File: src/rtl/dcpu16_mbus.sv
// dcpu16_mbus: round-robin arbiter that serialises the FBUS and ABUS ports onto one memory, with a no-ack watchdog
// Ports:
//   clk, rst                 clock; asynchronous active-low reset
//   fs_adr/dto/stb/wre (in)  FBUS request; fs_dti/fs_ack (out) FBUS read data and completion
//   ab_adr/dto/stb/wre (in)  ABUS request; ab_dti/ab_ack (out) ABUS read data and completion
//   mem_adr/dto/stb/wre(out) shared memory request; mem_dti/mem_ack (in) memory data and completion
//   tmo (out)                one-cycle pulse in the cycle after a watchdog abort
module dcpu16_mbus #(
    parameter int TMO = 16,
    parameter int CW  = 16
) (
    input  logic        clk,
    input  logic        rst,
    input  logic [15:0] fs_adr,
    input  logic [15:0] fs_dto,
    input  logic        fs_stb,
    input  logic        fs_wre,
    output logic [15:0] fs_dti,
    output logic        fs_ack,
    input  logic [15:0] ab_adr,
    input  logic [15:0] ab_dto,
    input  logic        ab_stb,
    input  logic        ab_wre,
    output logic [15:0] ab_dti,
    output logic        ab_ack,
    output logic [15:0] mem_adr,
    output logic [15:0] mem_dto,
    output logic        mem_stb,
    output logic        mem_wre,
    input  logic [15:0] mem_dti,
    input  logic        mem_ack,
    output logic        tmo
);
    typedef enum logic [1:0] {IDLE, GF, GA} state_t;
    state_t        state_q, state_d;
    logic          last_f_q, last_f_d;
    logic [CW-1:0] wdog_q, wdog_d;
    logic          tmo_q;
    logic          g_stb, expire, done;
    // A real ack at the expiry cycle wins over the abort.
    assign g_stb  = (state_q == GF) ? fs_stb : (state_q == GA) ? ab_stb : 1'b0;
    assign expire = g_stb && !mem_ack && (wdog_q == CW'(TMO - 1));
    assign done   = g_stb && (mem_ack || expire);
    always_ff @(posedge clk or negedge rst) begin
        if (!rst) begin
            state_q  <= IDLE;
            last_f_q <= 1'b0;
            wdog_q   <= '0;
            tmo_q    <= 1'b0;
        end else begin
            state_q  <= state_d;
            last_f_q <= last_f_d;
            wdog_q   <= wdog_d;
            tmo_q    <= expire;
        end
    end
    // A granted port that drops stb without an ack falls back to IDLE; on completion
    // the finishing master loses any tie so the other port is served without a bubble.
    always_comb begin
        state_d  = (state_q == IDLE) ? ((fs_stb && ab_stb) ? (last_f_q ? GA : GF) : fs_stb ? GF : ab_stb ? GA : IDLE)
                 : !g_stb ? IDLE
                 : !done ? state_q
                 : (state_q == GF) ? (ab_stb ? GA : GF)
                 : (fs_stb ? GF : GA);
        last_f_d = done ? (state_q == GF) : last_f_q;
        wdog_d   = (!g_stb || done) ? '0 : wdog_q + CW'(1);
    end
    always_comb begin
        mem_adr = (state_q == GF) ? fs_adr : (state_q == GA) ? ab_adr : 16'h0000;
        mem_dto = (state_q == GF) ? fs_dto : (state_q == GA) ? ab_dto : 16'h0000;
        mem_wre = (state_q == GF) ? fs_wre : (state_q == GA) ? ab_wre : 1'b0;
        mem_stb = g_stb && !expire;
        fs_ack  = done && (state_q == GF);
        ab_ack  = done && (state_q == GA);
        fs_dti  = (expire && state_q == GF) ? 16'h0000 : mem_dti;
        ab_dti  = (expire && state_q == GA) ? 16'h0000 : mem_dti;
        tmo     = tmo_q;
    end
endmodule
File: config.mk
export PLATFORM = ihp-sg13g2
export DESIGN_NAME = dcpu16_mbus
export DESIGN_NICKNAME = d
export VERILOG_FILES = /design/src/rtl/dcpu16_mbus.sv
export SDC_FILE = /design/constraint.sdc
export NUM_CORES = 1
export LEC_CHECK = 0
export ABC_AREA = 1
export BUFFER_PORTS_ARGS = -buffer_cell sg13g2_buf_2
export CORE_MARGIN = 20
export CORE_UTILIZATION = 41
export DETAILED_ROUTE_END_ITERATION = 10
export PLACE_DENSITY = 0.81
export SYNTH_ARGS = -nofsm -noshare
export SYNTH_HDL_FRONTEND = slang
export SYNTH_SLANG_ARGS = --single-unit
File: constraint.sdc
create_clock -name clk -period 1.44 [get_ports clk]
set_input_delay 0.216 -clock clk [delete_from_list [all_inputs] [get_ports clk]]
set_output_delay 0.216 -clock clk [all_outputs]
set_load 0.01 [all_outputs]
# After elaboration in Yosys (flattened, before gate mapping)
# Cells that the tools add are included.
# word_totals
regBits	20
latchBits	0
mem_bits_rw	0
rom_bits	0
input_bits	87
out_inout_bits	69
word_cells	45
mem_count	0
# op_classes
n_addsub	1
n_mul	0
div_mod_pow	0
n_lt_le_gt_ge	0
n_eq_ne	4
shifts	0
n_mux	21
n_bitwise	0
reduce_logical	15
# ops
operator	n
$mux W16	7
$mux W2	10
$add A16 B1 Y16 const B	1
$eq A16 B4 Y1 const B	1
$logic_and A1 B1 Y1	9
$mux W1	4
$logic_not A1 Y1	3
$ne A3 B1 Y1 const B	1
$eq A2 B1 Y1 const B	1
$eq A2 B2 Y1 const B	1
$logic_not A2 Y1	1
$logic_or A1 B1 Y1	2

# Logic depth before layout (Yosys ltp)
# Gate-level depths: netlist of the first run.
# logic_depth
ltp_word	10
ltp_mapped	10
depth_no_buf	9

# Worst setup path before layout of the first run
# No wires, ideal clock.
# synth_path
kind	reg2out
start	reg state_q[0]
end	out ab_dti[10]
arrival_time_ns	1.129
required_time_ns	1.224
slack_ns	0.095
stages_incl_launch_ff	10
path_buffers	2
cell_sequence	dfrbpq_1 inv_1 nor2_1 buf_2 a22oi_1 inv_1 nand3_1 nor2_1 buf_1 nor2_1
# synth_between
elab_chain_cells	7
word_cells_on_any_way	8
classes_between	2 x eq/ne; 3 x mux; 3 x reduce/logical
# synth_rtl
item	line	source
start: declaration	35	state_t state_q, state_d;
start signal: assignment	51	state_q <= state_d;
$eq A2 B2 Y1	41, 76	
$mux W1 (2 in a row)	41	assign g_stb = (state_q == GF) ? fs_stb : (state_q == GA) ? ab_stb : 1'b0;
$logic_and A1 B1 Y1 (2 in a row)	42	assign expire = g_stb && !mem_ack && (wdog_q == CW'(TMO - 1));
$logic_and A1 B1 Y1 *	76	ab_dti = (expire && state_q == GA) ? 16'h0000 : mem_dti;
$mux W16 *	76	
end: declaration	24	output logic [15:0] ab_dti,
# Every way passes the cells marked *; elsewhere a longest branch is shown, timed or not.

# Worst setup path in the final report of the first run
# layout_path
start	reg wdog_q[1]
end	reg wdog_q[15]
# layout_between
elab_chain_cells	6
word_cells_on_any_way	7
classes_between	1 x add/sub; 1 x eq/ne; 1 x mux; 4 x reduce/logical
# layout_rtl
item	line	source
start: declaration	37	logic [CW-1:0] wdog_q, wdog_d;
start signal: assignment	53	wdog_q <= wdog_d;
branches (longest 5 deep; another with $add A16 B1 Y16)	n/a	
$mux W16 *	66	wdog_d = (!g_stb || done) ? '0 : wdog_q + CW'(1);
named net wdog_d[15]	37	
# Mark *: on every way through the listed nets, which the timed path passes.
# A chain may end at the register's enable or synchronous reset.

==> impl_results.md, run 1 <==
* RSZ-0062 raised after global routing: yes
* Via/cell ratio at 4.945
* R2r startpoint: wdog_q[1]
* CP Cell Sequence: nand2_2 > nor3_2 > buf_2 > nand4_1 > nor3_2 > nand4_1 > nor3_2 > nand2_2 > nand2_2 > nor2b_2
* Final Worst Setup Slack at -76.19 ps
* Core area at 6706 um^2
* Startpoint types: flop
* Clk network pwr share at 11.2%
* Post-Synthesis Cells at 281
* Total global routing track utilization at 9.224%
* TritonRoute pass-1 iters at 4
* # rows at 21
* Initial DRC count at 98
* Final setup TNS at -1439 ps
* Inserted Clock Buffers at 5
* Final setup vio count at 36
* Post-DP HPWL at 9.488 mm
* Pins over their fanout limit at 0
* Critical Setup Path Class: reg2reg
* CTS tree: done
* PortBufs at approximately 160
* Synthesis-to-layout area growth at 63.66%
* RR Endpoint: wdog_q[15]
* Tcrit/Tclk final at 105.3%
* Pins Over Slew Limit at 0
* Width of the die at 125.0 um
* Clk Latency, worst-skew pair at 190 ps
* Failing checks: negative setup slack
* Hold Buf Count CTS at 0
* Hold WC Path Type: in2async
* Avg Cell Area, Syn at 10.54 um^2
* Seq/Total Area, Yosys at 33.09%
* Lkg Pwr at 145.9 nW
* Post-Synthesis Net Count at between 300 and 400
* Critical path's slowest cell: nor3_2
* Vias in the first global route at about 2,200
* Final WL at about 11 mm
* Flop pwr share at 37.8%
* Via count at 2,344
* Num ports at 156
* Fillcell total at approximately 360
* Root buf cell: buf_4
* Req. time, crit path at 1510 ps
* Total number of yosys warnings at 1
* Max-slew headroom at around 92%
* R2R Setup Slk at -80 ps
* Status: finished, violations left
* Worst reg2reg path depth at 10
* ANT cells at 0
* Die ar. at 15,620 um^2
* PwrDens at 453.4 nW/um^2
* Max stage delay on crit path at about 210 ps
* Detailed-route DRC error count at 0
* DIE HEIGHT at 125.0 um
* Worst-path fanout max at 4
* Max VDD drop at 7778 uV
* Share of cells above drive strength 1 at 41.98%
* Final min period at between 1500 and 2000 ps
* Grt ovf at 0
* Worst setup path end: wdog_q[15]
* First-pass GRT wire length at 15.78 mm
* Post-DRT Antenna Nets at 0
* Initial antenna violation count at 0
* CP Launch Point: wdog_q[1]
* Reg clk slew, reported paths at around 40 ps
* Register bit count reported by yosys at 20
* Final Hold Viols at 0
* Bufs on Longest Clock Path at 2
* Initial Util at 44.16%
* Total power at 2.198 mW
* Kind of capture point of the worst setup path: flop
* Clock Skew at between 2 and 3 ps
* Gate power share at 51.0%
* Layout Nets at 563
* Htree depth at 2
* Max-cap violations at 0
* Switching pwr at 770.4 uW
* # Taps at 0
* Mapped cell area at around 3000 um^2
* Clk sink count at 20
* Distinct cell type count after synthesis at 20
* Routability cong. at roughly 0.63
* Worst Max-Slew Pin Slew at 203.8 ps
* P_int at 1.427 mW
* WL/cell at 23.37 um
* Critical Path AT at 1590 ps
* Net Sw Frac at between 30% and 40%
* Largest net degree at the start of global routing at 9
* Max Clock Freq at 0.6595 GHz
==> layout by cell type, fill, tap and decap left out, types with 3 or more instances in the layout <==
master	instances
nor4_2	3
buf_1	31
and3_1	3
nor2_2	7
nor2_1	47
nand4_1	5
nor3_1	14
buf_8	3
o21ai_1	38
inv_1	70
nand3_1	3
buf_2	160
nand2_1	41
dfrbpq_1	13
dfrbpq_2	7
a21oi_1	4
buf_4	9
nand2_2	3
nor3_2	4
==> cells by family (layout without fill, tap and decap cells) <==
kind of cell | Yosys count | after routing | share of synthesized area [%]
compound gates | 44 | 44 | 13.66
simple gates | 135 | 135 | 37.50
flops | 20 | 20 | 33.09
buf+inv | 82 | 275 | 15.75
==> sequential cells by signal, indices dropped and copies added, names as in the netlist <==
| name | count |
|---|---|
| tmo | 1 |
| last_f_q | 1 |
| state_q | 2 |
| wdog_q | 16 |
==> cell type report <==
type | instances | area [um^2] | area share (%)
Clock buffer | 5 | 72.58 | 1.498
Inverter | 72 | 395.5 | 8.162
Timing Repair Buffer | 198 | 1805 | 37.25
Sequential cell | 20 | 992.5 | 20.48
Multi-Input combinational cell | 179 | 1580 | 32.61
==> critical path: cells and delay by family (launching register included) <==
| family | cells | cell delay, ps |
|---|---|---|
| buffers and inverters | 1 | 110 |
| flip-flops | 1 | 190 |
| AND/OR/NAND/NOR | 9 | 1090 |
==> through the flow <==
| stage | setup slack, ps | area (um^2) | cells | util, % | hold WS [ps] |
|---|---|---|---|---|---|
| finish | -76.19 | 4846 | 474 | 72.27 | 252.7 |
| global route | -188.6 | 4846 | 474 | 72.27 | 246.3 |
| CTS | -3.130 | 4710 | 466 | 70.24 | 248.9 |
| detailed placement | 44.18 | 4521 | 457 | 67.42 | 278.6 |
| global placement | 105.4 | 4521 | 457 | 67.42 | 270.1 |
| floorplan | 95.06 | 2961 | 281 | - | 259.0 |
==> cells in the mapped netlist <==
library cell,instances,area share [%]
a21o_1,1,0.43
a21oi_1,4,1.2
a22oi_1,1,0.37
and3_1,3,1.3
buf_1,9,2.2
buf_2,1,0.31
dfrbpq_1,20,33
inv_1,72,13
nand2_1,41,10
nand2_2,3,1.1
nand2b_1,1,0.31
nand3_1,3,0.92
nand4_1,5,1.8
nor2_1,54,13
nor2b_1,2,0.61
nor2b_2,1,0.43
nor3_1,15,4.6
nor3_2,3,1.7
nor4_1,4,1.5
o21ai_1,38,12
==> worst min path at each step <==
| stage | startpoint | to | slack (ps) |
|---|---|---|---|
| after floorplan | wdog_q[0] | wdog_q[0] | 260 |
| after global placement | wdog_q[0] | wdog_q[0] | 270 |
| after detailed placement | wdog_q[0] | wdog_q[0] | 280 |
| after CTS | rst | wdog_q[5] | 250 |
| after global routing | rst | wdog_q[5] | 250 |
| final | rst | wdog_q[5] | 250 |
==> per-layer routing <==
metal	up-vias	track usage, %	routed length [um]
Metal1	1262	-	-
Metal2	1018	25.59	6431
Metal3	64	12.93	4385
Metal4	0	0	258
Metal5	-	0	0
==> repair_timing <==
| item | in CTS | in global routing |
|---|---|---|
| setup buffers | 4 | 8 |
| resized for setup | 22 | 14 |
| endpoints found under the hold margin | 0 | 0 |
| endpoints found under the setup margin | 40 | 52 |
| pin swaps | 5 | 9 |
==> power by group through the flow <==
stage / sequential [mW] / combinational, mW / clock, mW
after global placement: 0.836 / 1.03 / 0
after detailed placement: 0.837 / 1.05 / 0
after floorplan: 0.833 / 0.506 / 0
final: 0.830 / 1.12 / 0.246
after global routing: 0.832 / 1.22 / 0.270
after CTS: 0.830 / 1.07 / 0.250
Note: power is estimated with default switching activity, not from simulation.
==> run 2, diff against run 1 <==
--- a/config.mk
+++ b/config.mk
@@ -5,12 +5,11 @@
 export SDC_FILE = /design/constraint.sdc
 export NUM_CORES = 1
 export LEC_CHECK = 0
-export ABC_AREA = 1
 export BUFFER_PORTS_ARGS = -buffer_cell sg13g2_buf_2
 export CORE_MARGIN = 20
 export CORE_UTILIZATION = 41
 export DETAILED_ROUTE_END_ITERATION = 10
-export PLACE_DENSITY = 0.81
+export PLACE_DENSITY = 0.83
 export SYNTH_ARGS = -nofsm -noshare
 export SYNTH_HDL_FRONTEND = slang
 export SYNTH_SLANG_ARGS = --single-unit
==> run 2 against run 1 <==
Compared with the run above:
- the flow still finishes with violations (negative setup slack)
- sequential share of layout area increased by 0.94 points
- core utilization is 1.4 points lower
- cell count fell by 13%
- largest power group unchanged
- highest routed layer unchanged
==> impl_results.md, run 2 <==
* Status: finished, violations left
* Failing checks: negative setup slack
* Synth cell count leaders: inv_1, a22oi_1, nor2b_1
* Reg clk slew, reported paths at around 40 ps
* Pins Over Slew Limit at 0
* Kind of capture point of the worst setup path: primary output
* ANT cells at 0
* R2r startpoint: wdog_q[4]
* CP Cell Sequence: nor4_2 > nand4_1 > or2_1 > buf_1 > nor3_2 > buf_2 > nor2b_1 > buf_2
* Worst-path fanout max at 6
* Lkg Pwr at 155.1 nW
* Final WL at 11.08 mm
* Routability cong. at roughly 0.64
* Worst Path Buf+Inv at 3
* Fillcell total at about 320
* DIE HEIGHT at 123.0 um
* Initial DRC count at 104
* Post-DP HPWL at 9.321 mm
* Metal2 wire length at between 6 and 7 mm
* Worst Max-Slew Pin Slew at 292.5 ps
* Pins over their fanout limit at 0
* Max stage delay on crit path at 230 ps
* Die ar. at 15,140 um^2
* PwrDens at roughly 520 nW/um^2
* Flip-flop count of the largest register after layout at 16
* Synthesis-to-layout area growth at 64.19%
* Req. time, crit path at 1220 ps
* Largest net degree at the start of global routing at 9
* Grt ovf at 0
* Register bit count reported by yosys at 20
* Inserted Clock Buffers at 5
* Final setup TNS at -6843 ps
* Bufs on Longest Clock Path at 2
* PortBufs at 155
* # Taps at 0
* Critical Path AT at 1430 ps
* Total global routing track utilization at about a tenth
* Crit path max-delay family: simple AND/OR/NAND/NOR gates
* Post-DRT Antenna Nets at 0
* WL Metal3 at about 4.2 mm
* Initial antenna violation count at 0
* Commonest non-fill, non-tap cell in the layout: buf_2
* Top-count cell post-synth: inv_1
* Startpoint types: flop
* Post-Synthesis Net Count at 304
* Final setup vio count at 35
* FF/Latch Area at 994.3 um^2
* Detailed-route DRC error count at 0
* Max-slew headroom at 88.33%
* CTS tree: done
* TritonRoute pass-1 iters at 4
* Share of cells above drive strength 1 at 46.38%
* Vias in the first global route at ~2,100
* Tcrit/Tclk final at 114.5%
* WL Metal4 at around 450 um
* Post-Synthesis Cells at 217
* Mapped cell area at 2827 um^2
* Area of the multi-input gates at between 1500 and 2000 um^2
* Layout Nets at 503
* Num ports at 156
* Via count at around 2,200
* Max Clock Freq at 0.6063 GHz
* Htree depth at 2
* CP Launch Point: wdog_q[4]
* Final min period at 1649 ps
* Final Hold Viols at 0
* RSZ-0062 raised after global routing: yes
* Max VDD drop at 6733 uV
* Width of the die at between 100 and 150 um
* Synth top area share at 34.68%
* Max-cap violations at 0
* Most frequent cells in the layout: buf_2, buf_1, inv_1
* Clk Latency, worst-skew pair at 190 ps
* Core area at 6554 um^2
* Most flops, register: wdog_q
* Critical path's slowest cell: nand4_1
* Area contributors post-synth: dfrbpq_1, a22oi_1, nor2b_1
* Crit path top cell by count: buf_2
* First-pass GRT wire length at 15.96 mm
* Placed insts at 387
* Finished Layout Cells at about 410
* Via/cell ratio at between 5 and 6
* Biggest regs: wdog_q (16), state_q (2)
* Clk sink count at 20
* Seq/Total Area, Yosys at 34.68%
* Root buf cell: buf_4
* WL/cell at 26.76 um
* Distinct cell type count after synthesis at 29
* Critical Setup Path Class: reg2out
* Ys flop type: dfrbpq_1
* Hold Buf Count CTS at 0
* Initial Util at ~43%
* # rows at 21
* Post-synth top area cell: dfrbpq_1
* Total number of yosys warnings at 1
* Final Worst Setup Slack at -209.4 ps
* Clock Skew at 3.146 ps
* Avg Cell Area, Syn at 13.03 um^2
* WHS at 242.5 ps
* Hold WC Path Type: in2async
## run 2: worst paths after layout
check                      depth (start not counted)    endpoint  slack, ps
setup / recovery                                   8   fs_dti[5]       -210
hold / removal                                     1   wdog_q[3]        240
setup reg to reg                                  14         tmo       -190
hold reg to reg                                    2   wdog_q[6]        340
max in group asynchronous                          2   wdog_q[7]        890
min in group clk                                   3  state_q[1]        250
## run 2: cell families (layout without fill, tap and decap cells)
| group | after synthesis | in the layout | synth area share [%] |
|---|---|---|---|
| mux | 2 | 2 | 1.284 |
| compound gates | 39 | 39 | 14.79 |
| flops | 20 | 20 | 34.68 |
| simple gates | 92 | 92 | 29.67 |
| xor+xnor | 15 | 15 | 7.706 |
| buf+inv | 49 | 246 | 11.88 |
## run 2: area by class of cell
| type | count | area share, % |
|---|---|---|
| inverter | 35 | 4.105 |
| clock buffer | 5 | 1.564 |
| multi-input combinational | 148 | 33.35 |
| sequential | 20 | 21.42 |
| timing repair buffer | 206 | 39.56 |
## run 2: routing by layer
metal / track usage (%) / part of all wire (%) / vias up
Metal1: - / - / 1127
Metal4: 0.1538 / 4.1 / 0
Metal3: 13.13 / 38 / 89
Metal5: 0 / 0 / -
Metal2: 27.00 / 58 / 1019
## run 2: what timing repair did
item                                    CTS  global route
pin swaps                                 7             8
endpoints found under the hold margin     0             0
resized for setup                        13            14
setup buffers                            19             6
gates cloned                              0             0
endpoints found under the setup margin   34            85
## run 2: per-stage QoR
stage / utilization [%] / area (um^2) / power, mW / setup WS, ps
2_1_floorplan: - / 2827 / 1.494 / 135.5
3_3_place_gp: 65.86 / 4316 / 2.099 / 79.84
3_5_place_dp: 65.86 / 4316 / 2.131 / 43.98
4_1_cts: 69.71 / 4569 / 2.381 / -56.14
5_1_grt: 70.82 / 4641 / 2.559 / -322.1
6_report: 70.82 / 4641 / 2.415 / -209.4
## run 2: report_power, final
group          switching [mW]  internal, mW
Clock                   0.115         0.127
Combinational           0.701         0.615
Sequential             0.0379         0.819
